This run uses the IHP SG13G2 PDK with a modified .lib file. The gates' delay, capacitance and power values were changed, so the results differ from those of the original IHP SG13G2. The other PDK files (.lef, .gds, wire RC) are unchanged.

### src/rtl/pga_config_sched_pkg.sv
// Shared definitions for the PGA configuration scheduler: field widths, FSM encodings,
// the per-channel settings record and its reset value.
package pga_config_sched_pkg;

  localparam int unsigned GainW = 4;
  localparam int unsigned OffW  = 5;
  localparam int unsigned CntW  = 12;

  localparam logic [1:0] StIdle   = 2'd0;
  localparam logic [1:0] StLaunch = 2'd1;
  localparam logic [1:0] StAck    = 2'd2;
  localparam logic [1:0] StDrain  = 2'd3;

  typedef struct packed {
    logic [GainW-1:0] gain;
    logic [OffW-1:0]  offset;
    logic             shdn;
    logic             meas;
  } pga_cfg_t;

  // PGAs come up shut down until the host configures them
  localparam pga_cfg_t CfgRst = '{gain: '0, offset: '0, shdn: 1'b1, meas: 1'b0};

endpackage

### src/rtl/pga_config_sched_sync_2ff.sv
// Two-flop synchronizer for a single slow-clock status line.
module pga_config_sched_sync_2ff (
  input  logic clk_i,
  input  logic rst_i,
  input  logic d_i,
  output logic q_o
);

  logic meta_q, sync_q;

  always_ff @(posedge clk_i) begin
    if (rst_i) begin
      meta_q <= 1'b0;
      sync_q <= 1'b0;
    end else begin
      meta_q <= d_i;
      sync_q <= meta_q;
    end
  end

  assign q_o = sync_q;

endmodule

### src/rtl/pga_config_sched.sv
// Per-channel PGA settings shadow plus a round-robin scheduler that feeds pending gain/offset
// updates, one at a time, to the shared serial loader.
module pga_config_sched
  import pga_config_sched_pkg::*;
#(
  parameter int unsigned N_CH    = 4,
  parameter int unsigned CHW     = 2,
  parameter int unsigned TIMEOUT = 255
) (
  input  logic             clk50,
  input  logic             wb_rst,
  input  logic [CHW-1:0]   wr_ch,
  input  logic             wr_gain_en,
  input  logic             wr_vos_en,
  input  logic [GainW-1:0] wr_gain,
  input  logic [OffW-1:0]  wr_offset,
  input  logic             wr_shdn,
  input  logic             wr_meas,
  input  logic             err_clr,
  input  logic             pga_ready,
  output logic             set_gain,
  output logic             set_vos,
  output logic [GainW-1:0] gain,
  output logic [OffW-1:0]  offset,
  output logic             shdn,
  output logic             meas,
  output logic [N_CH-1:0]  pga_sel,
  output logic             busy,
  output logic             done,
  output logic [CHW-1:0]   done_ch,
  output logic             err
);

  logic rdy_s;

  pga_config_sched_sync_2ff u_rdy_sync (
    .clk_i (clk50),
    .rst_i (wb_rst),
    .d_i   (pga_ready),
    .q_o   (rdy_s)
  );

  pga_cfg_t         sh_q [N_CH];
  pga_cfg_t         sh_d [N_CH];
  logic [N_CH-1:0]  dirty_g_q, dirty_g_d, dirty_v_q, dirty_v_d, pend;
  logic [1:0]       state_q, state_d;
  pga_cfg_t         cfg_q, cfg_d;
  logic [N_CH-1:0]  sel_q, sel_d;
  logic [CHW-1:0]   ch_q, ch_d, rr_q, rr_d, pick;
  logic             vos_q, vos_d, err_q, err_d, timeout;
  logic [CntW-1:0]  cnt_q, cnt_d;

  // First requesting channel at or after ptr, wrapping at N_CH
  function automatic logic [CHW-1:0] rr_pick(input logic [N_CH-1:0] req,
                                             input logic [CHW-1:0]  ptr);
    logic [CHW-1:0] sel;
    logic [CHW-1:0] idx;
    logic           found;
    sel   = '0;
    found = 1'b0;
    for (int unsigned i = 0; i < N_CH; i++) begin
      idx = CHW'((32'(ptr) + i) % N_CH);
      if (!found && req[idx]) begin
        sel   = idx;
        found = 1'b1;
      end
    end
    return sel;
  endfunction

  assign pend = dirty_g_q | dirty_v_q;

  always_comb begin
    sh_d      = sh_q;
    dirty_g_d = dirty_g_q;
    dirty_v_d = dirty_v_q;
    state_d   = state_q;
    cfg_d     = cfg_q;
    sel_d     = sel_q;
    ch_d      = ch_q;
    vos_d     = vos_q;
    rr_d      = rr_q;
    cnt_d     = cnt_q + 1'b1;
    err_d     = err_q & ~err_clr;
    timeout   = 1'b0;
    pick      = rr_pick(pend, rr_q);

    case (state_q)
      StIdle: begin
        cnt_d = '0;
        if (rdy_s && |pend) begin
          ch_d    = pick;
          cfg_d   = sh_q[pick];
          sel_d   = {{(N_CH-1){1'b0}}, 1'b1} << pick;
          state_d = StLaunch;
          if (dirty_g_q[pick]) begin
            vos_d            = 1'b0;
            dirty_g_d[pick]  = 1'b0;
          end else begin
            vos_d            = 1'b1;
            dirty_v_d[pick]  = 1'b0;
          end
        end
      end
      StLaunch: begin
        if (!rdy_s) begin
          state_d = StAck;
          cnt_d   = '0;
        end else if (cnt_q == CntW'(TIMEOUT)) begin
          timeout = 1'b1;
        end
      end
      StAck: begin
        if (rdy_s) begin
          state_d = StDrain;
        end else if (cnt_q == CntW'(TIMEOUT)) begin
          timeout = 1'b1;
        end
      end
      default: begin
        cnt_d = '0;
        // Chain the offset right behind the gain while the same PGA is still selected
        if (!vos_q && dirty_v_q[ch_q]) begin
          vos_d           = 1'b1;
          dirty_v_d[ch_q] = 1'b0;
          cfg_d           = sh_q[ch_q];
          state_d         = StLaunch;
        end else begin
          rr_d    = (32'(ch_q) == N_CH - 1) ? '0 : ch_q + 1'b1;
          sel_d   = '0;
          state_d = StIdle;
        end
      end
    endcase

    if (timeout) begin
      err_d   = 1'b1;
      sel_d   = '0;
      state_d = StIdle;
    end

    // Host writes come last so a same-cycle set beats the scheduler's clear
    if (wr_gain_en) begin
      sh_d[wr_ch].gain  = wr_gain;
      dirty_g_d[wr_ch]  = 1'b1;
    end
    if (wr_vos_en) begin
      sh_d[wr_ch].offset = wr_offset;
      dirty_v_d[wr_ch]   = 1'b1;
    end
    if (wr_gain_en || wr_vos_en) begin
      sh_d[wr_ch].shdn = wr_shdn;
      sh_d[wr_ch].meas = wr_meas;
    end
  end

  always_ff @(posedge clk50) begin
    if (wb_rst) begin
      for (int unsigned i = 0; i < N_CH; i++) begin
        sh_q[i] <= CfgRst;
      end
      dirty_g_q <= '0;
      dirty_v_q <= '0;
      state_q   <= StIdle;
      cfg_q     <= '0;
      sel_q     <= '0;
      ch_q      <= '0;
      vos_q     <= 1'b0;
      rr_q      <= '0;
      cnt_q     <= '0;
      err_q     <= 1'b0;
    end else begin
      sh_q      <= sh_d;
      dirty_g_q <= dirty_g_d;
      dirty_v_q <= dirty_v_d;
      state_q   <= state_d;
      cfg_q     <= cfg_d;
      sel_q     <= sel_d;
      ch_q      <= ch_d;
      vos_q     <= vos_d;
      rr_q      <= rr_d;
      cnt_q     <= cnt_d;
      err_q     <= err_d;
    end
  end

  assign set_gain = (state_q == StLaunch) && !vos_q;
  assign set_vos  = (state_q == StLaunch) && vos_q;
  assign gain     = cfg_q.gain;
  assign offset   = cfg_q.offset;
  assign shdn     = cfg_q.shdn;
  assign meas     = cfg_q.meas;
  assign pga_sel  = sel_q;
  assign busy     = (state_q != StIdle) || |pend;
  assign done     = (state_q == StDrain);
  assign done_ch  = ch_q;
  assign err      = err_q;

endmodule

### config.mk
export PLATFORM = ihp-sg13g2
export DESIGN_NAME = pga_config_sched
export DESIGN_NICKNAME = d
export VERILOG_FILES = /design/src/rtl/pga_config_sched_pkg.sv /design/src/rtl/pga_config_sched_sync_2ff.sv /design/src/rtl/pga_config_sched.sv
export SDC_FILE = /design/constraint.sdc
export NUM_CORES = 1
export LEC_CHECK = 0
export BUFFER_PORTS_ARGS = -buffer_cell sg13g2_buf_1
export CORE_UTILIZATION = 60
export CTS_CLUSTER_DIAMETER = 80
export DETAILED_ROUTE_END_ITERATION = 16
export GPL_TIMING_DRIVEN = 0
export LIB_FILES = /design/modified/sg13g2_stdcell_typ_1p20V_25C.lib
export PLACE_DENSITY_LB_ADDON = 0.15
export SLEW_MARGIN = 40
export SYNTH_ARGS = -nofsm -noshare
export SYNTH_HDL_FRONTEND = slang
export SYNTH_SLANG_ARGS = --single-unit
### constraint.sdc
create_clock -name clk50 -period 2.15 [get_ports clk50]
set_clock_uncertainty 0.05 [all_clocks]
set_input_delay 0.215 -clock clk50 [delete_from_list [all_inputs] [get_ports clk50]]
set_output_delay 0.215 -clock clk50 [all_outputs]
set_load 0.02 [all_outputs]
### ihp-sg13g2_excerpts/config.mk
# Excerpt of ihp-sg13g2/config.mk
# The design's config.mk overrides what is set with ?=.
export DONT_USE_CELLS += \
sg13g2_lgcp_1 \
sg13g2_sighold \
sg13g2_slgcp_1 \
sg13g2_dfrbp_2
export IO_PLACER_V ?= Metal2
export IO_PLACER_H ?= Metal3
export CORE_MARGIN ?= 17.5
export PLACE_DENSITY ?= 0.65
export MIN_ROUTING_LAYER    ?= Metal2
export MAX_ROUTING_LAYER    ?= Metal5
### ihp-sg13g2_excerpts/tech.lef
# Excerpt of ihp-sg13g2/lef/sg13g2_tech.lef
LAYER Metal2
  TYPE ROUTING ;
  DIRECTION VERTICAL ;
  PITCH 0.48 ;
  WIDTH 0.20 ;
END Metal2
LAYER Metal3
  TYPE ROUTING ;
  DIRECTION HORIZONTAL ;
  PITCH 0.42 ;
  WIDTH 0.20 ;
END Metal3
LAYER Metal4
  TYPE ROUTING ;
  DIRECTION VERTICAL ;
  PITCH 0.48 ;
  WIDTH 0.20 ;
END Metal4
LAYER Metal5
  TYPE ROUTING ;
  DIRECTION HORIZONTAL ;
  PITCH 0.42 ;
  WIDTH 0.20 ;
END Metal5
# Excerpt of ihp-sg13g2/lef/sg13g2_stdcell.lef
SITE CoreSite
  CLASS CORE ;
  SIZE 0.48 BY 3.78 ;
END CoreSite
### ihp-sg13g2_excerpts/setRC.tcl
# Excerpt of ihp-sg13g2/setRC.tcl
# Resistance in kohm and capacitance in pF, per um of wire. Final timing uses extracted values instead.
set_layer_rc -layer Metal2 -resistance 2.53519E-03 -capacitance 1.69121E-04
set_layer_rc -layer Metal3 -resistance 1.54329E-03 -capacitance 1.82832E-04
set_layer_rc -layer Metal4 -resistance 6.31424E-04 -capacitance 1.66454E-04
set_layer_rc -layer Metal5 -resistance 6.84051E-04 -capacitance 8.57431E-05
set_wire_rc -signal -resistance 2.07259E-03 -capacitance 1.73072E-04
set_wire_rc -clock -resistance 2.48603E-03 -capacitance 1.44812E-04
### ihp-sg13g2_excerpts/modified/cells.lib
/* modified .lib (not the original values) */
/* Excerpt of the modified library that the flow read. It holds, for a selection of cell families,
   the type with the most instances after synthesis of run 1. Some cells of the worst setup path
   after synthesis of run 1 are included. Delay tables are given for some arcs of that path, cut to
   the rows and columns near its slews and loads. Where several tables fit an arc's edges, the
   slowest sets its delay; tables that set no delay on this path are left out. The other tables are
   samples, cut to their first index points. Everything else is left out. */
/* /design/modified/sg13g2_stdcell_typ_1p20V_25C.lib (modified) */
library (sg13g2_stdcell_typ_1p20V_25C) {
  delay_model : table_lookup;
  capacitive_load_unit (1,pf);
  leakage_power_unit : "1pW";
  time_unit : "1ns";
  voltage_unit : "1V";
  nom_voltage : 1.2;
  power_lut_template (POWER_7x7ds1) {
    variable_1 : input_transition_time;
    variable_2 : total_output_net_capacitance;
  }
  lu_table_template (TIMING_DELAY_7x7ds1) {
    variable_1 : input_net_transition;
    variable_2 : total_output_net_capacitance;
  }
  power_lut_template (passive_POWER_7x1ds1) {
    variable_1 : input_transition_time;
  }
  cell (sg13g2_a21oi_1) {
    area : 9.072;
    cell_leakage_power : 143.096;
    pin (Y) {
      direction : "output";
      function : "!((A1*A2)+B1)";
      internal_power () {
        related_pin : "B1";
        rise_power (POWER_7x7ds1) {
          index_1 ("0.0186, 0.0966");
          index_2 ("0.001, 0.0234, 0.039");
          values ( \
            "0.00266778, 0.00320006, 0.00315096", \
            "0.00259707, 0.00290401, 0.00296115" \
          );
        }
      }
    }
    pin (A1) {
      direction : "input";
      capacitance : 0.0020796;
    }
    pin (A2) {
      direction : "input";
      capacitance : 0.00210415;
    }
    pin (B1) {
      direction : "input";
      capacitance : 0.00198602;
    }
  }
  cell (sg13g2_a221oi_1) {
    area : 14.5152;
    pin (Y) {
      direction : "output";
      function : "!((A1*A2)+(B1*B2)+C1)";
      timing () {
        related_pin : "B1";
        timing_sense : negative_unate;
        timing_type : combinational;
        when : "(A1 * !A2 * B2 * !C1)";
        cell_rise (TIMING_DELAY_7x7ds1) {
          index_1 ("0.0186, 0.0966, 0.174");
          index_2 ("0.001, 0.0234, 0.039");
          values ( \
            "0.104025, 0.322893, 0.472828", \
            "0.133094, 0.355286, 0.505871", \
            "0.154329, 0.38359, 0.534553" \
          );
        }
      }
    }
    pin (A1) {
      direction : "input";
      capacitance : 0.00204692;
    }
    pin (A2) {
      direction : "input";
      capacitance : 0.0020717;
    }
    pin (B1) {
      direction : "input";
      capacitance : 0.00201793;
    }
    pin (B2) {
      direction : "input";
      capacitance : 0.00208421;
    }
    pin (C1) {
      direction : "input";
      capacitance : 0.00197057;
    }
  }
  cell (sg13g2_and2_1) {
    area : 9.072;
    cell_leakage_power : 313.751;
    pin (X) {
      direction : "output";
      function : "(A*B)";
      timing () {
        related_pin : "B";
        timing_sense : positive_unate;
        timing_type : combinational;
        cell_fall (TIMING_DELAY_7x7ds1) {
          index_1 ("0.0186, 0.0966");
          index_2 ("0.001, 0.0234");
          values ( \
            "0.0731193, 0.140378", \
            "0.115865, 0.18447" \
          );
        }
      }
    }
    pin (A) {
      direction : "input";
      capacitance : 0.00249171;
    }
    pin (B) {
      direction : "input";
      capacitance : 0.0024854;
    }
  }
  cell (sg13g2_buf_1) {
    area : 7.2576;
    cell_leakage_power : 262.554;
    pin (X) {
      direction : "output";
      function : "A";
    }
    pin (A) {
      direction : "input";
      capacitance : 0.00156174;
    }
  }
  cell (sg13g2_buf_4) {
    area : 14.5152;
    pin (X) {
      direction : "output";
      function : "A";
      timing () {
        related_pin : "A";
        timing_sense : positive_unate;
        timing_type : combinational;
        cell_fall (TIMING_DELAY_7x7ds1) {
          index_1 ("0.0186, 0.0966");
          index_2 ("0.001, 0.0936");
          values ( \
            "0.0674402, 0.136778", \
            "0.107833, 0.178259" \
          );
        }
      }
    }
    pin (A) {
      direction : "input";
      capacitance : 0.00255448;
    }
  }
  cell (sg13g2_dfrbpq_1) {
    area : 48.9888;
    cell_leakage_power : 1260.97;
    pin (Q) {
      direction : "output";
      function : "IQ";
      timing () {
        related_pin : "CLK";
        timing_sense : non_unate;
        timing_type : rising_edge;
        cell_fall (TIMING_DELAY_7x7ds1) {
          index_1 ("0.0186, 0.0966, 0.174");
          index_2 ("0.001, 0.0234");
          values ( \
            "0.186685, 0.253033", \
            "0.232192, 0.298692", \
            "0.262784, 0.329249" \
          );
        }
      }
    }
    pin (CLK) {
      direction : "input";
      capacitance : 0.00188338;
      internal_power () {
        rise_power (passive_POWER_7x1ds1) {
          index_1 ("0.0186, 0.0966, 0.174");
          values ( \
            "0.0117096, 0.0113001, 0.0113281" \
          );
        }
      }
    }
    pin (D) {
      direction : "input";
      capacitance : 0.000965342;
    }
    pin (RESET_B) {
      direction : "input";
      capacitance : 0.00345893;
    }
    ff (IQ,IQN) {
      clear : "RESET_B'";
      clocked_on : "CLK";
      next_state : "D";
    }
  }
  cell (sg13g2_inv_1) {
    area : 5.4432;
    cell_leakage_power : 90.0946;
    pin (Y) {
      direction : "output";
      function : "!(A)";
      timing () {
        related_pin : "A";
        timing_sense : negative_unate;
        timing_type : combinational;
        cell_rise (TIMING_DELAY_7x7ds1) {
          index_1 ("0.0186, 0.0966");
          index_2 ("0.001, 0.0234, 0.039");
          values ( \
            "0.024472, 0.101027, 0.152483", \
            "0.0474017, 0.151581, 0.205087" \
          );
        }
      }
    }
    pin (A) {
      direction : "input";
      capacitance : 0.0029248;
    }
  }
  cell (sg13g2_mux2_1) {
    area : 18.144;
    cell_leakage_power : 413.85;
    pin (X) {
      direction : "output";
      function : "(!S*A0)+(S*A1)";
      timing () {
        related_pin : "A0";
        timing_sense : positive_unate;
        timing_type : combinational;
        cell_rise (TIMING_DELAY_7x7ds1) {
          index_1 ("0.0186, 0.0966");
          index_2 ("0.001, 0.0234, 0.039");
          values ( \
            "0.0909821, 0.172309, 0.223429", \
            "0.13188, 0.213591, 0.264821" \
          );
        }
      }
    }
    pin (A0) {
      direction : "input";
      capacitance : 0.0020298;
    }
    pin (A1) {
      direction : "input";
      capacitance : 0.00210577;
    }
    pin (S) {
      direction : "input";
      capacitance : 0.00368673;
    }
  }
  cell (sg13g2_nand2_1) {
    area : 7.2576;
    cell_leakage_power : 200.677;
    pin (Y) {
      direction : "output";
      function : "!(A*B)";
      internal_power () {
        related_pin : "B";
        rise_power (POWER_7x7ds1) {
          index_1 ("0.0186, 0.0966, 0.174");
          index_2 ("0.001, 0.0234");
          values ( \
            "0.00326086, 0.00350749", \
            "0.00300584, 0.00327993", \
            "0.00320032, 0.00317684" \
          );
        }
      }
    }
    pin (A) {
      direction : "input";
      capacitance : 0.00225103;
    }
    pin (B) {
      direction : "input";
      capacitance : 0.00232293;
    }
  }
  cell (sg13g2_nand3_1) {
    area : 9.072;
    pin (Y) {
      direction : "output";
      function : "!(A*B*C)";
      timing () {
        related_pin : "B";
        timing_sense : negative_unate;
        timing_type : combinational;
        cell_fall (TIMING_DELAY_7x7ds1) {
          index_1 ("0.0966, 0.174");
          index_2 ("0.001, 0.0234");
          values ( \
            "0.086438, 0.243141", \
            "0.105116, 0.277526" \
          );
        }
      }
    }
    pin (A) {
      direction : "input";
      capacitance : 0.00224622;
    }
    pin (B) {
      direction : "input";
      capacitance : 0.0023474;
    }
    pin (C) {
      direction : "input";
      capacitance : 0.00232375;
    }
  }
  cell (sg13g2_nor2_1) {
    area : 7.2576;
    cell_leakage_power : 114.434;
    pin (Y) {
      direction : "output";
      function : "!(A+B)";
    }
    pin (A) {
      direction : "input";
      capacitance : 0.00270621;
    }
    pin (B) {
      direction : "input";
      capacitance : 0.00259796;
    }
  }
  cell (sg13g2_nor2b_1) {
    area : 9.072;
    pin (Y) {
      direction : "output";
      function : "!(A+!B_N)";
      timing () {
        related_pin : "B_N";
        timing_sense : positive_unate;
        timing_type : combinational;
        cell_fall (TIMING_DELAY_7x7ds1) {
          index_1 ("0.0186, 0.0966, 0.174");
          index_2 ("0.001, 0.0234, 0.039");
          values ( \
            "0.0671787, 0.128728, 0.168623", \
            "0.105249, 0.168144, 0.208129", \
            "0.128882, 0.192895, 0.232954" \
          );
        }
      }
    }
    pin (A) {
      direction : "input";
      capacitance : 0.0026019;
    }
    pin (B_N) {
      direction : "input";
      capacitance : 0.00201668;
    }
  }
  cell (sg13g2_o21ai_1) {
    area : 9.072;
    cell_leakage_power : 349.526;
    pin (Y) {
      direction : "output";
      function : "!((A1+A2)*B1)";
      timing () {
        related_pin : "A1";
        timing_sense : negative_unate;
        timing_type : combinational;
        cell_fall (TIMING_DELAY_7x7ds1) {
          index_1 ("0.0966, 0.174, 0.3294");
          index_2 ("0.001, 0.0234");
          values ( \
            "0.123729, 0.298378", \
            "0.151907, 0.348644", \
            "0.188384, 0.430188" \
          );
        }
      }
    }
    pin (A1) {
      direction : "input";
      capacitance : 0.00310183;
    }
    pin (A2) {
      direction : "input";
      capacitance : 0.00307335;
    }
    pin (B1) {
      direction : "input";
      capacitance : 0.00295286;
    }
  }
  cell (sg13g2_or2_1) {
    area : 9.072;
    cell_leakage_power : 206.811;
    pin (X) {
      direction : "output";
      function : "(A+B)";
      timing () {
        related_pin : "A";
        timing_sense : positive_unate;
        timing_type : combinational;
        cell_fall (TIMING_DELAY_7x7ds1) {
          index_1 ("0.0186, 0.0966");
          index_2 ("0.001, 0.0234, 0.039");
          values ( \
            "0.12982, 0.220326, 0.270766", \
            "0.170923, 0.262581, 0.313065" \
          );
        }
      }
    }
    pin (A) {
      direction : "input";
      capacitance : 0.00222187;
    }
    pin (B) {
      direction : "input";
      capacitance : 0.00206741;
    }
  }
  cell (sg13g2_tiehi) {
    area : 7.2576;
    cell_leakage_power : 145.746;
    pin (L_HI) {
      direction : "output";
      function : "1";
    }
  }
  cell (sg13g2_xor2_1) {
    area : 14.5152;
    cell_leakage_power : 491.613;
    pin (X) {
      direction : "output";
      function : "(A^B)";
      timing () {
        related_pin : "A";
        timing_sense : non_unate;
        timing_type : combinational;
        cell_rise (TIMING_DELAY_7x7ds1) {
          index_1 ("0.0186, 0.0966, 0.174");
          index_2 ("0.001, 0.0234");
          values ( \
            "0.101596, 0.329854", \
            "0.151098, 0.387117", \
            "0.18139, 0.43532" \
          );
        }
      }
    }
    pin (A) {
      direction : "input";
      capacitance : 0.00511329;
    }
    pin (B) {
      direction : "input";
      capacitance : 0.00457069;
    }
  }
}
# results with the modified .lib
Yosys cells after proc, flatten, opt, wreduce, memory -nomap -nowiden:

Index checks and enable logic that the tools add are counted.

* $add $sub $neg: 5
* order comparisons: 14
* equal/unequal tests: 9
* shifts and indexed selects: 1
* mux-type cells: 78
* bitwise logic cells: 16
* reduce and logical (&&, ||, !) cells: 29

Operator list (count)
* $bwmux W44: 4
* $mux W44: 3
* $demux W11 S2: 4
* $mux W11: 7
* $bmux W11 S2: 2
* $mux W4: 10
* $pmux W12 S2: 1
* $pmux W11 S2: 1
* $lt A2 B3 Y1 const B: 7
* $mux W1: 21
* $mux W2: 9
* $pmux W4 S2: 2
* $add A12 B1 Y12 const B: 1
* $and A4 B4 Y4: 3
* $bmux W1 S2: 6
* $eq A12 B8 Y1 const B: 1
* $mux W12: 1
* $or A4 B4 Y4: 3
* $logic_and A1 B1 Y1: 11
* $ge A3 B3 Y1 const B: 3
* $not A2 Y3: 3
* $reduce_and A3 Y1: 3
* $not A4 Y4: 2
* $mux W7: 1
* other kinds (22): 43

* bits in registers: 89
* output and inout port bits: 22
* word-level logic and storage cells: 183

Longest topological paths before layout:

Gate-level depths: netlist of run 1.

* depth in word-level cells: 24
* gate-level depth with buffers: 11

Cells and area by module:

Synthesis of run 1 repeated with hierarchy kept, for this count alone.

* cells, all modules: 532
* area total of the unflattened synthesis: 8830.2 µm²

By module, submodules not included
* pga_config_sched: times used 1, cells each 527, area each 8706.8 µm²
* pga_config_sched_sync_2ff: times used 1, cells each 5, area each 123.4 µm²

Worst setup path before layout of run 1:

Ideal clock, no wire load.

* path type: reg-to-reg
* start: register dirty_g_q[0]
* end: register dirty_v_q[0]
* arrival: 1.433 ns
* required time: 1.952 ns
* path slack: 0.518 ns
* cell stages (with the launch flop): 12
* buffers on the path: 4
* clock period less this slack: 1.632 ns
* cell sequence: dfrbpq_1 buf_4 or2_1 buf_4 a221oi_1 o21ai_1 buf_4 and2_1 buf_4 a221oi_1 nand3_1 nor2b_1

* longest elaborated chain between the ends: 24

Ends and longest elaborated chain
* start: declaration: line pga_config_sched.sv:45 `logic [N_CH-1:0] dirty_g_q, dirty_g_d, dirty_v_q, dirty_v_d, pend;`
* start signal: assignment: line pga_config_sched.sv:174 `dirty_g_q <= dirty_g_d;`
* $or A4 B4 Y4: line pga_config_sched.sv:71 `assign pend = dirty_g_q | dirty_v_q;`
* $bmux W1 S2: line pga_config_sched.sv:63 `if (!found && req[idx]) begin`
* $mux W1 (implied by the code): line pga_config_sched.sv:63
* $mux W1: line pga_config_sched.sv:63
* $logic_not A1 Y1: line pga_config_sched.sv:63
* $logic_and A1 B1 Y1: line pga_config_sched.sv:63
* $mux W1: line pga_config_sched.sv:63
* $logic_not A1 Y1: line pga_config_sched.sv:63
* [... 8 more ...]
* $demux W1 S2: line pga_config_sched.sv:101 `dirty_v_d[pick] = 1'b0;`
* $not A4 Y4 (no line)
* $and A4 B4 Y4 (no line)
* $mux W4: line pga_config_sched.sv:96 `if (dirty_g_q[pick]) begin`
* $mux W4 *: line pga_config_sched.sv:91 `if (rdy_s && |pend) begin`
* $pmux W4 S2 *: line pga_config_sched.sv:88 `case (state_q)`
* $or A4 B4 Y4 (no line)
* $mux W4 *: line pga_config_sched.sv:147 `if (wr_vos_en) begin`
* end signal: assignment: line pga_config_sched.sv:175 `dirty_v_q <= dirty_v_d;`
* end: declaration: line pga_config_sched.sv:45

Every way passes the cells marked *; elsewhere a longest branch is shown, timed or not. The select of a mux whose other input is x is not followed.
A chain may end at the register's enable or synchronous reset.

Worst setup path in the final report of run 1:

* start: register dirty_g_q[2]
* end: register dirty_v_q[0]

Same word-level chain as after synthesis.

The excerpt's cells in the synthesized netlist of run 1:

Cells by type
* dfrbpq_1: count 89, area of all instances 4360.0 µm²
* nand2_1: count 89, area of all instances 645.9 µm²
* a21oi_1: count 74, area of all instances 671.3 µm²
* buf_1: count 34, area of all instances 246.8 µm²
* nor2_1: count 33, area of all instances 239.5 µm²
* mux2_1: count 30, area of all instances 544.3 µm²
* o21ai_1: count 25, area of all instances 226.8 µm²
* and2_1: count 16, area of all instances 145.2 µm²
* nand3_1: count 16, area of all instances 145.2 µm²
* inv_1: count 14, area of all instances 76.2 µm²
* a221oi_1: count 12, area of all instances 174.2 µm²
* or2_1: count 11, area of all instances 99.8 µm²
* nor2b_1: count 10, area of all instances 90.7 µm²
* xor2_1: count 6, area of all instances 87.1 µm²
* buf_4: count 5, area of all instances 72.6 µm²
* tiehi: count 1, area of all instances 7.3 µm²
* other types (15): count 73, area of all instances 968.5 µm²
* all cells: count 538, area of all instances 8801.2 µm²

Slew, load and delay along the worst setup path after synthesis of run 1:

Ideal clock, no wire load.

* path type: reg-to-reg
* launch clock arrival: 0.0000 ns

Arc by arc
* dfrbpq_1: pins CLK to Q, edges rise to fall, input transition 0.0000 ns, fanout 1, output load 0.0024 pF, cell delay 0.1801 ns, output arrival 0.1801 ns
* buf_4: pins A to X, edges fall to fall, input transition 0.0226 ns, fanout 5, output load 0.0122 pF, cell delay 0.0778 ns, output arrival 0.2580 ns
* or2_1: pins A to X, edges fall to fall, input transition 0.0266 ns, fanout 1, output load 0.0024 pF, cell delay 0.1399 ns, output arrival 0.3979 ns
* buf_4: pins A to X, edges fall to fall, input transition 0.0377 ns, fanout 5, output load 0.0101 pF, cell delay 0.0842 ns, output arrival 0.4820 ns
* a221oi_1: pins B1 to Y, edges fall to rise, input transition 0.0256 ns, fanout 1, output load 0.0032 pF, cell delay 0.1280 ns, output arrival 0.6100 ns
* o21ai_1: pins A1 to Y, edges rise to fall, input transition 0.1204 ns, fanout 1, output load 0.0024 pF, cell delay 0.1441 ns, output arrival 0.7541 ns
* buf_4: pins A to X, edges fall to fall, input transition 0.0775 ns, fanout 10, output load 0.0324 pF, cell delay 0.1217 ns, output arrival 0.8758 ns
* and2_1: pins B to X, edges fall to fall, input transition 0.0440 ns, fanout 1, output load 0.0024 pF, cell delay 0.0914 ns, output arrival 0.9673 ns
* buf_4: pins A to X, edges fall to fall, input transition 0.0242 ns, fanout 6, output load 0.0124 pF, cell delay 0.0789 ns, output arrival 1.0462 ns
* a221oi_1: pins A2 to Y, edges fall to rise, input transition 0.0269 ns, fanout 3, output load 0.0066 pF, cell delay 0.1868 ns, output arrival 1.2329 ns
* nand3_1: pins B to Y, edges rise to fall, input transition 0.1646 ns, fanout 1, output load 0.0020 pF, cell delay 0.1104 ns, output arrival 1.3433 ns
* nor2b_1: pins B_N to Y, edges fall to fall, input transition 0.0656 ns, fanout 1, output load 0.0010 pF, cell delay 0.0900 ns, output arrival 1.4334 ns

* arrival: 1.4334 ns
* required time: 1.9515 ns
* path slack: 0.5182 ns

# results with the modified .lib
==> results of run 1 <==
==> per-layer routing <==
metal / GRT usage, % / share of wire [%] / vias up
Metal1: - / - / 2181
Metal3: 17.1 / 41 / 248
Metal2: 28.7 / 49 / 1996
Metal5: 0 / 0.80 / -
Metal4: 1.40 / 9.4 / 11
==> where the power goes <==
| part | internal, mW | switching [mW] | total (mW) |
|---|---|---|---|
| clock network | 0.947 | 0.326 | 1.27 |
| logic | 0.199 | 0.198 | 0.397 |
| registers | 2.44 | 0.0218 | 2.46 |
| total | 3.58 | 0.546 | 4.13 |
==> critical path, stage by stage (launching register included) <==
cell and delay, ps:
dfrbpq_1 220, buf_8 90, or2_1 180, a221oi_1 200, o21ai_1 190, buf_4 120
buf_4 110, and2_1 100, buf_4 100, a221oi_1 270, nand3_1 140, nor2b_1 110
==> area by class of cell <==
cell class	count	share of cell area, %
Clock buffer	24	4.38
Tie cell	89	6.21
Multi-Input combinational cell	389	38.2
Sequential cell	89	41.9
Timing Repair Buffer	64	4.83
Inverter	14	0.733
Buffer	45	3.73
==> path summary, 6_finish.rpt <==
kind	from	end	slack [ps]	cells after the start
max	dirty_g_q[2]$_SDFF_PP0_	dirty_v_q[0]$_SDFF_PP0_	120	11
max reg2reg	dirty_g_q[2]$_SDFF_PP0_	dirty_v_q[0]$_SDFF_PP0_	120	11
min reg2reg	u_rdy_sync.meta_q$_SDFF_PP0_	u_rdy_sync.q_o$_SDFF_PP0_	260	1
min	wr_meas	sh_q[22]$_SDFFE_PP0P_	70	3
==> timing repair <==
item,in CTS,in global routing
setup buffers,1,7
hold buffers,1,0
pin swaps,1,5
endpoints found under the setup margin,7,17
resized for setup,2,4
hold endpoints to repair,1,0
==> registers in the layout (all words and copies together), names as in the netlist, 4 cells and up <==
register   flops
sh_q          44
gain           4
dirty_v_q      4
pga_sel        4
dirty_g_q      4
offset         5
cnt_q         12
==> cells in the final DEF (no fill, tap or decap), types with 7 or more instances in the layout <==
| cell | count |
|---|---|
| a21o_1 | 8 |
| a21oi_1 | 74 |
| a221oi_1 | 12 |
| a22oi_1 | 11 |
| and2_1 | 16 |
| buf_1 | 92 |
| buf_2 | 15 |
| buf_4 | 7 |
| buf_8 | 18 |
| dfrbpq_1 | 89 |
| inv_1 | 14 |
| mux2_1 | 30 |
| nand2_1 | 89 |
| nand2b_1 | 14 |
| nand3_1 | 16 |
| nor2_1 | 33 |
| nor2b_1 | 10 |
| o21ai_1 | 25 |
| or2_1 | 11 |
| tiehi | 89 |
==> cell families after synthesis <==
family / after synthesis / share of synthesized area, %
xor gates and xnor gates: 11 / 1.81
DFF: 89 / 49.5
AOI/OAI and AO/OA: 130 / 14.7
other: 1 / 0.0825
and+or+nand+nor: 212 / 19.8
buffers and inverters: 59 / 5.28
muxes: 36 / 8.78
==> metrics.log, run 1 <==
INFO  metric grt_max_degree = 17
INFO  metric leakage_power = 660 nW
INFO  metric hpwl = 14,800 um
INFO  metric gp_routability_congestion = 0.515
INFO  metric post_synth_instance_area = 8800 um^2
INFO  metric critical_path_launch_point_type = register
INFO  metric route.antenna.remaining_nets = 0
INFO  metric maxClockFrequency = 492 MHz
INFO  metric cts.path.max_buffers = 2
INFO  metric netlist_top_cells_count = dfrbpq_1 (89), nand2_1 (89), a21oi_1 (74)
INFO  metric top_level_i_o_count = 41
INFO  metric num_rows = 31
INFO  metric final_critical_path_setup_slack = 119 ps
INFO  metric nNetsFinal = 728
INFO  metric yosysTopAreaCell = dfrbpq_1
INFO  metric chipHeight = 156 um
INFO  metric final.period_utilization = 94.5%
INFO  metric violations = max-fanout violations
INFO  metric timing.setup.tns = 0 ps
INFO  metric post_drt_wl_per_cell = 27.3 um
INFO  metric routedLengthmetal2 = 9490 um
INFO  metric status = complete, but fails checks
INFO  metric netlist_top_cells_area = dfrbpq_1 (50%), a21oi_1 (7.6%), nand2_1 (7.3%)
INFO  metric nFillCells = 669
INFO  metric placement.cell_area = 9840 um^2
INFO  metric drt-total-wl = 19,500 um
INFO  metric tap_cells = 0
INFO  metric setup_viol = 0
INFO  metric powerDensity = 397 nW/um^2
INFO  metric amount_of_wire_on_metal3_after_detailed_routing = 8020 um
INFO  metric clk-insertion-delay-late = 320 ps
INFO  metric vias = 4,436
INFO  metric global_route_congestion_overflow_total = 0
INFO  metric slew_viol_final = 0
INFO  metric slew_headroom = 81.3%
INFO  metric cp_data_arrival_time = 2160 ps
INFO  metric initial_antenna_violation_count = 0
INFO  metric critical_path.max_fanout = 8
INFO  metric drc = 0
INFO  metric netlist.area_leader.share = 49.5%
INFO  metric cap_viol_max_count = 0
INFO  metric synth-seq-area-share = 49.5%
INFO  metric final_util = 73.7%
INFO  metric worst_setup_hold_path_clk_slew = 30 ps
INFO  metric drive_above_1_share = 6.30%
INFO  metric overall_global_routing_resource_usage = 11.4%
INFO  metric metal4_wirelength = 1830 um
INFO  metric synth.lib_cells_used.distinct = 31
INFO  metric die_w = 156 um
INFO  metric critPathKind = register to register
INFO  metric dpl.cell_count = 681
INFO  metric design_power_total = 4.13 mW
INFO  metric worstMarginPinSlew = 470 ps
INFO  metric multi_input_area = 3970 um^2
INFO  metric finalCriticalPeriod = 2030 ps
INFO  metric pre_cts_slack = -220 ps
INFO  metric synth_area_per_cell = 16.4 um^2
INFO  metric critical_path.endpoint_type = register
INFO  metric initial_core_util = 62.3%
INFO  metric finalHoldViolations = 0
INFO  metric total_die_area = 24,400 um^2
INFO  metric instances_no_fill = 714
INFO  metric register_area = 4360 um^2
INFO  metric ctsRootBufferMaster = buf_4
INFO  metric fin_area = 10,400 um^2
INFO  metric drt-vias-per-instance = 6.21
INFO  metric syn2layout_area_growth = 18.1%
INFO  metric total_cts_buffers = 17
INFO  metric hold_class = primary input to register
INFO  metric drt_pre_antenna_iters = 5
INFO  metric critPathRequiredTime = 2280 ps
INFO  metric core_area = 14,100 um^2
INFO  metric ir_drop = 0.00531 V
INFO  metric ys.warnings.count = 1
INFO  metric antenna-diode-count = 0
INFO  metric first_global_vias = 4,395
INFO  metric htree_levels = 4
INFO  metric grt_pass1_wl = 30,500 um
INFO  metric dr.first_iter.drc_count = 386
INFO  metric synth_cells = 538
INFO  metric place.port_buffers = 36
INFO  metric clock_tree_from_tritoncts = done
INFO  metric drv_fanout = 1
INFO  metric grt_setup_unrepaired = false
INFO  metric worst_slack_on_hold_paths = 66.5 ps
INFO  metric cts.sinks = 89
INFO  metric seq_cells_post_synth = 89
INFO  metric ys_dominant_reg_cell = dfrbpq_1
(Power assumes the default switching activity.)
==> inputs of run 2 (changes only) <==
--- a/config.mk
+++ b/config.mk
@@ -6,6 +6,7 @@
 export NUM_CORES = 1
 export LEC_CHECK = 0
 export BUFFER_PORTS_ARGS = -buffer_cell sg13g2_buf_1
+export CORE_ASPECT_RATIO = 2
 export CORE_UTILIZATION = 60
 export CTS_CLUSTER_DIAMETER = 80
 export DETAILED_ROUTE_END_ITERATION = 16
==> constraint.sdc (replaced) <==
create_clock -name clk50 -period 2.15 [get_ports clk50]
set_clock_uncertainty 0.05 [all_clocks]
set_input_delay 0.215 -clock clk50 [delete_from_list [all_inputs] [get_ports clk50]]
set_output_delay 0.215 -clock clk50 [all_outputs]
set_load 0.1 [all_outputs]
# results with the modified .lib
==> run 2 against run 1 <==
The flow still finishes with violations (max-fanout violations). Critical endpoint is now offset[4]$_SDFFE_PP0P_. Combinational power rose by 17%. First-iteration DRC count fell by 7.3%. Sequential cell count did not move. Global-route usage rose by 0.14 points. Clock power rose by 72%. Routed wire length rose by 4.7%. Register-to-register slack improved by 40 ps. Core utilization rose by 2.6 points. Largest power group unchanged. Hold slack got worse by 9.8 ps.
==> metrics.log, run 2 (same netlist as run 1, synthesis figures left out) <==
INFO  metric grt_pass1_wl = 30,700 um (+0.83%)
INFO  metric critPathKind = register to register
INFO  metric critical_path.slowest_cell = o21ai_1
INFO  metric max_reg_flops = 44 (unchanged)
INFO  metric cp_slowest_stage_delay = 310 ps (+40 ps)
INFO  metric grt_max_degree = 17 (unchanged)
INFO  metric critPathRequiredTime = 2210 ps (-70 ps)
INFO  metric global_route_congestion_overflow_total = 0 (unchanged)
INFO  metric critical_path_launch_point_type = register
INFO  metric max_flop_register = sh_q
INFO  metric critical_path.endpoint_type = register
INFO  metric amount_of_wire_on_metal3_after_detailed_routing = 7130 um (-11%)
INFO  metric worst_setup_hold_path_clk_slew = 30 ps (about the same)
INFO  metric routedLengthmetal2 = 10,500 um (+10%)
INFO  metric metal4_wirelength = 2780 um (+52%)
INFO  metric die_w = 121 um (-23%)
INFO  metric total_cts_buffers = 17 (unchanged)
INFO  metric worstPathBufferInverterCount = 5 (+1)
INFO  metric violations = max-fanout violations
INFO  metric overall_global_routing_resource_usage = 11.6% (+0.14 points)
INFO  metric path_cells = nor2_1 -> nand4_1 -> buf_2 -> nand3_1 -> buf_2 -> o21ai_1 -> buf_2 -> buf_2 -> buf_1 -> o21ai_1 -> a21oi_2
INFO  metric drt-vias-per-instance = 6.46 (+4.0%)
INFO  metric drt-total-wl = 20,400 um (+4.7%)
INFO  metric final.period_utilization = 92.8% (-1.6 points)
INFO  metric holdBufCountCts = 0 (-1)
INFO  metric worstMarginPinSlew = 461 ps (-8.76 ps)
INFO  metric clk-insertion-delay-late = 270 ps (-50 ps)
INFO  metric drc = 0 (unchanged)
INFO  metric finalCriticalPeriod = 2000 ps (-35.4 ps)
INFO  metric antenna-diode-count = 0 (unchanged)
INFO  metric drv_fanout = 1 (unchanged)
INFO  metric post_drt_wl_per_cell = 28.6 um (+4.6%)
INFO  metric syn2layout_area_growth = 22.5%
INFO  metric ir_drop = 0.00468 V (-12%)
INFO  metric nNetsFinal = 729 (+0.14%)
INFO  metric finalHoldViolations = 0 (unchanged)
INFO  metric initial_core_util = 62.3% (about the same)
INFO  metric place.port_buffers = 36 (unchanged)
INFO  metric drt_pre_antenna_iters = 5 (unchanged)
INFO  metric maxClockFrequency = 501 MHz (+1.8%)
INFO  metric critical_path.max_fanout = 8 (unchanged)
INFO  metric status = complete, but fails checks
INFO  metric dr.first_iter.drc_count = 358 (-7.3%)
INFO  metric clock_tree_from_tritoncts = done
INFO  metric gp_routability_congestion = 0.518 (+0.52%)
INFO  metric powerDensity = 474 nW/um^2 (+19%)
INFO  metric num_rows = 44 (+42%)
INFO  metric top_level_i_o_count = 41 (unchanged)
INFO  metric route.antenna.remaining_nets = 0 (unchanged)
INFO  metric cts.sinks = 89 (unchanged)
INFO  metric hold_class = primary input to register
INFO  metric timing.setup.tns = 0 ps (unchanged)
INFO  metric leakage_power = 641 nW (-3.0%)
INFO  metric vias = 4,618 (+4.1%)
INFO  metric htree_levels = 4 (unchanged)
INFO  metric total_die_area = 24,900 um^2 (+2.1%)
INFO  metric chipHeight = 206 um (+32%)
INFO  metric first_global_vias = 4,257 (-3.1%)
INFO  metric tap_cells = 0 (unchanged)
INFO  metric final_util = 76.3% (+2.6 points)
INFO  metric mostFrequentLayoutCells = buf_1 (92), nand2_1 (89), dfrbpq_1 (89), tiehi (89), a21oi_1 (73)
INFO  metric slew_viol_final = 0 (unchanged)
INFO  metric cap_viol_max_count = 0 (unchanged)
INFO  metric crit_path_most_repeated_cell = buf_2
INFO  metric slew_headroom = 81.6% (+0.35 points)
INFO  metric cp_top_family = buffers and inverters
INFO  metric drive_above_1_share = 6.71% (+0.41 points)
INFO  metric setup_viol = 0 (unchanged)
INFO  metric ctsRootBufferMaster = buf_8
INFO  metric initial_antenna_violation_count = 0 (unchanged)
INFO  metric cts.path.max_buffers = 2 (unchanged)
INFO  metric cp_data_arrival_time = 2060 ps (-100 ps)
INFO  metric hpwl = 15,900 um (+7.5%)
INFO  metric core_area = 14,100 um^2 (about the same)
INFO  metric mostFrequentLayoutCell = buf_1
==> run 2: path summary, 6_finish.rpt <==
path                                              startpoint                            to  slack, ps  depth (start not counted)
worst min-delay path                               pga_ready  u_rdy_sync.meta_q$_SDFF_PP0_         60                          2
worst max register to register       dirty_v_q[1]$_SDFF_PP0_        offset[4]$_SDFFE_PP0P_        150                         11
worst min register to register  u_rdy_sync.meta_q$_SDFF_PP0_     u_rdy_sync.q_o$_SDFF_PP0_        260                          1
worst max-delay path                 dirty_v_q[1]$_SDFF_PP0_        offset[4]$_SDFFE_PP0P_        150                         11
==> run 2: where the power goes <==
part	total (mW)	switching [mW]	internal (mW)
combinational	0.464	0.251	0.212
clock	2.18	0.394	1.79
sequential	2.46	0.0216	2.44
==> run 2: final cells by class <==
| type | count | area (um^2) |
|---|---|---|
| plain buffers | 45 | 397 |
| clock buffers | 24 | 813 |
| fillers | 631 | 3350 |
| inverters | 14 | 76.2 |
| multi-input cells | 389 | 3980 |
| flip-flops and latches | 89 | 4360 |
| tie cells | 89 | 646 |
| repair buffers | 65 | 513 |
==> run 2: worst register-to-register path, stage delays in order, from the launching register on <==
cell and delay (ps):
dfrbpq_1 250, nor2_1 160, nand4_1 160, buf_2 140, nand3_1 60, buf_2 120, o21ai_1 90, buf_2 110
buf_2 100, buf_1 200, o21ai_1 310, a21oi_2 80
==> run 2: repair_timing <==
| item | 4_1_cts | 5_1_grt |
|---|---|---|
| hold endpoints to repair | 0 | 0 |
| setup buffers | 2 | 8 |
| resized for setup | 4 | 6 |
| pin swaps | 3 | 6 |
| setup endpoints to repair | 8 | 11 |
==> run 2: layer usage <==
layer	up-vias	part of all wire (%)	global-route usage [%]
Metal5	-	0.19	0
Metal4	4	14	2.42
Metal3	289	35	14.2
Metal2	2135	51	31.8
Metal1	2190	-	-
==> run 2: through the flow <==
step | hold slack [ps] | cells | setup slack, ps | total power [mW] | cell area (um^2)
2_1_floorplan | 244 | 626 | 259 | 2.77 | 9440
3_3_place_gp | 245 | 662 | 174 | 2.87 | 9700
3_5_place_dp | 256 | 681 | -250 | 2.89 | 9840
4_1_cts | 46.2 | 707 | 31.7 | 5.08 | 10700
5_1_grt | 46.0 | 715 | -18.3 | 5.21 | 10800
6_report | 56.7 | 715 | 154 | 5.11 | 10800
==> inputs of run 3 (changes only) <==
--- a/config.mk
+++ b/config.mk
@@ -5,7 +5,7 @@
 export SDC_FILE = /design/constraint.sdc
 export NUM_CORES = 1
 export LEC_CHECK = 0
-export BUFFER_PORTS_ARGS = -buffer_cell sg13g2_buf_1
+export BUFFER_PORTS_ARGS = -buffer_cell sg13g2_buf_2
 export CORE_ASPECT_RATIO = 2
 export CORE_UTILIZATION = 60
 export CTS_CLUSTER_DIAMETER = 80
# results with the modified .lib
==> run 3 against run 2 <==
Largest power group unchanged. Core utilization up 0.17 points. Routed wire length rose by 1.3%. Critical path type unchanged. Largest cell class unchanged. Setup slack got worse by 30 ps. Highest routed layer unchanged. Cell area grew 0.22%. Clock power about the same. Critical endpoint is now dirty_v_q[0]$_SDFF_PP0_. The flow still finishes with violations (max-fanout violations). Global-route usage rose by 0.19 points. Via count decreased by 1.7%. Critical path depth is 1 higher.
==> metrics.log, run 3 (same netlist as run 1, synthesis figures left out) <==
INFO  metric die_w = 121 um (unchanged)
INFO  metric maxClockFrequency = 494 MHz (-1.5%)
INFO  metric finalCriticalPeriod = 2030 ps (+29.8 ps)
INFO  metric drv_fanout = 1 (unchanged)
INFO  metric worstMarginPinSlew = 422 ps (-38.5 ps)
INFO  metric final.period_utilization = 94.2% (+1.4 points)
INFO  metric leakage_power = 644 nW (+0.54%)
INFO  metric finalHoldViolations = 0 (unchanged)
INFO  metric violations = max-fanout violations
INFO  metric critPathRequiredTime = 2230 ps (+20 ps)
INFO  metric critPathKind = register to register
INFO  metric critical_path.max_fanout = 8 (unchanged)
INFO  metric clock_tree_from_tritoncts = done
INFO  metric holdBufCountCts = 0 (unchanged)
INFO  metric drive_above_1_share = 11.4% (+4.6 points)
INFO  metric status = complete, but fails checks
INFO  metric grt_pass1_wl = 30,700 um (-0.16%)
INFO  metric antenna-diode-count = 0 (unchanged)
INFO  metric ir_drop = 0.00858 V (+83%)
INFO  metric cts.sinks = 89 (unchanged)
INFO  metric top_level_i_o_count = 41 (unchanged)
INFO  metric nFillCells = 615 (-2.5%)
INFO  metric chipHeight = 206 um (unchanged)
INFO  metric syn2layout_area_growth = 22.8%
INFO  metric place.port_buffers = 36 (unchanged)
INFO  metric crit_path_most_repeated_cell = buf_4
INFO  metric global_route_congestion_overflow_total = 0 (unchanged)
INFO  metric tap_cells = 0 (unchanged)
INFO  metric htree_levels = 4 (unchanged)
INFO  metric max_reg_flops = 44 (unchanged)
INFO  metric drt-vias-per-instance = 6.37 (-1.4%)
INFO  metric clk-insertion-delay-late = 280 ps (about the same)
INFO  metric register_area = 4360 um^2 (unchanged)
INFO  metric grt_max_degree = 17 (unchanged)
INFO  metric critical_path.slowest_cell = a221oi_1
INFO  metric clkPwrFrac = 42.9% (+0.2 points)
INFO  metric cp_slowest_stage_delay = 280 ps (-30 ps)
INFO  metric core_area = 14,100 um^2 (unchanged)
INFO  metric vias = 4,540 (-1.7%)
INFO  metric grt_setup_unrepaired = false
INFO  metric pre_cts_slack = -239 ps (+11.1 ps)
INFO  metric overall_global_routing_resource_usage = 11.8% (+0.19 points)
INFO  metric hold_class = primary input to register
INFO  metric hpwl = 15,800 um (-1.2%)
INFO  metric ctsRootBufferMaster = buf_8
INFO  metric critical_path.endpoint_type = register
INFO  metric drt_pre_antenna_iters = 5 (unchanged)
INFO  metric routedLengthmetal2 = 10,700 um (+2.3%)
INFO  metric switching_power = 677 uW (+1.4%)
INFO  metric seq_power_share = 48.2% (about the same)
INFO  metric dr.first_iter.drc_count = 392 (+9.5%)
INFO  metric num_rows = 44 (unchanged)
INFO  metric powerDensity = 473 nW/um^2 (about the same)
INFO  metric slew_viol_final = 0 (unchanged)
INFO  metric mostFrequentLayoutCells = nand2_1 (89), dfrbpq_1 (89), tiehi (89)
INFO  metric worst_setup_hold_path_clk_slew = 30 ps (about the same)
INFO  metric cts.path.max_buffers = 2 (unchanged)
INFO  metric initial_core_util = 62.3% (unchanged)
INFO  metric first_global_vias = 4,225 (-0.75%)
INFO  metric amount_of_wire_on_metal3_after_detailed_routing = 7110 um (-0.24%)
INFO  metric drt-total-wl = 20,700 um (+1.3%)
INFO  metric initial_antenna_violation_count = 0 (unchanged)
INFO  metric gp_routability_congestion = 0.516 (-0.41%)
INFO  metric total_die_area = 24,900 um^2 (unchanged)
INFO  metric cp_data_arrival_time = 2110 ps (+50 ps)
INFO  metric route.antenna.remaining_nets = 0 (unchanged)
INFO  metric max_flop_register = sh_q
INFO  metric power.internal = 4.43 mW (about the same)
INFO  metric swShare = 13.2% (+0.17 points)
INFO  metric final_util = 76.5% (+0.17 points)
INFO  metric slew_headroom = 83.2% (+1.5 points)
INFO  metric final_critical_path_setup_slack = 125 ps (-29.8 ps)
INFO  metric total_cts_buffers = 17 (unchanged)
INFO  metric post_drt_wl_per_cell = 29.0 um (+1.6%)
INFO  metric critical_path_launch_point_type = register
INFO  metric cap_viol_max_count = 0 (unchanged)
INFO  metric setup_viol = 0 (unchanged)
INFO  metric path_cells = buf_4 -> or2_1 -> buf_4 -> a221oi_1 -> o21ai_1 -> buf_4 -> buf_4 -> and2_1 -> buf_4 -> a221oi_1 -> nand3_1 -> nor2b_1
INFO  metric share_comb_of_total_power = 9.0% (about the same)
INFO  metric drc = 0 (unchanged)
INFO  metric metal4_wirelength = 2850 um (+2.8%)
INFO  metric nNetsFinal = 727 (-0.27%)
INFO  metric multi_input_area = 3970 um^2 (-0.14%)
run 3: cell types whose count changed in the layout (fill, tap and decap cells not counted):
| cell | previous run | this run |
|---|---|---|
| a21oi_1 | 73 | 74 |
| a21oi_2 | 1 | 0 |
| buf_1 | 92 | 56 |
| buf_2 | 17 | 51 |
| buf_4 | 4 | 6 |
| buf_8 | 5 | 3 |
run 3: cell type report:
| type | count | area share [%] |
|---|---|---|
| Buffer | 45 | 3.59 |
| Inverter | 14 | 0.705 |
| Tie cell | 89 | 5.98 |
| Clock buffer | 24 | 7.52 |
| Timing Repair Buffer | 63 | 5.10 |
| Multi-Input combinational cell | 389 | 36.7 |
| Sequential cell | 89 | 40.4 |
run 3: path summary, 6_finish.rpt:
kind                                 from                      endpoint  depth (start not counted)  slack (ps)
max               dirty_g_q[0]$_SDFF_PP0_       dirty_v_q[0]$_SDFF_PP0_                         12         120
min                             pga_ready  u_rdy_sync.meta_q$_SDFF_PP0_                          2          60
max reg2reg       dirty_g_q[0]$_SDFF_PP0_       dirty_v_q[0]$_SDFF_PP0_                         12         120
min reg2reg  u_rdy_sync.meta_q$_SDFF_PP0_     u_rdy_sync.q_o$_SDFF_PP0_                          1         260
run 3: stage by stage:
| step | TNS (ps) | hold WS [ps] | cell area [um^2] | std cells | power [mW] |
|---|---|---|---|---|---|
| final | 0 | 55.4 | 10800 | 713 | 5.11 |
| after global routing | 0 | 34.1 | 10800 | 713 | 5.22 |
| after CTS | 0 | 36.4 | 10700 | 706 | 5.09 |
| after detailed placement | -555 | 256 | 9900 | 681 | 2.90 |
| after global placement | 0 | 246 | 9770 | 662 | 2.88 |
| after floorplan | 0 | 244 | 9440 | 626 | 2.77 |
run 3: metal layers:
metal / share of wire (%) / up-vias / track usage (%)
Metal1: - / 2191 / -
Metal2: 52 / 2016 / 32.2
Metal3: 34 / 331 / 14.4
Metal4: 14 / 2 / 2.59
Metal5: 0.024 / - / 0
run 3: worst max-delay path, delay by kind of cell, from the launching register on:
kind	cells	cell delay, ps
compound gates	3	630
buf+inv	5	520
simple gates	4	500
flops	1	200
run 3: repair_timing:
action                                  CTS  global route
cloned                                    0             0
hold endpoints to repair                  0             0
pin swaps                                 2             7
resized for setup                         2             4
endpoints found under the setup margin    6            10
setup buffers                             1             7
run 3: power groups by stage:
stage	clock network (mW)	registers [mW]	logic (mW)
finish	2.19	2.46	0.458
global route	2.27	2.46	0.485
CTS	2.21	2.46	0.428
detailed placement	0	2.48	0.422
global placement	0	2.48	0.396
floorplan	0	2.52	0.253
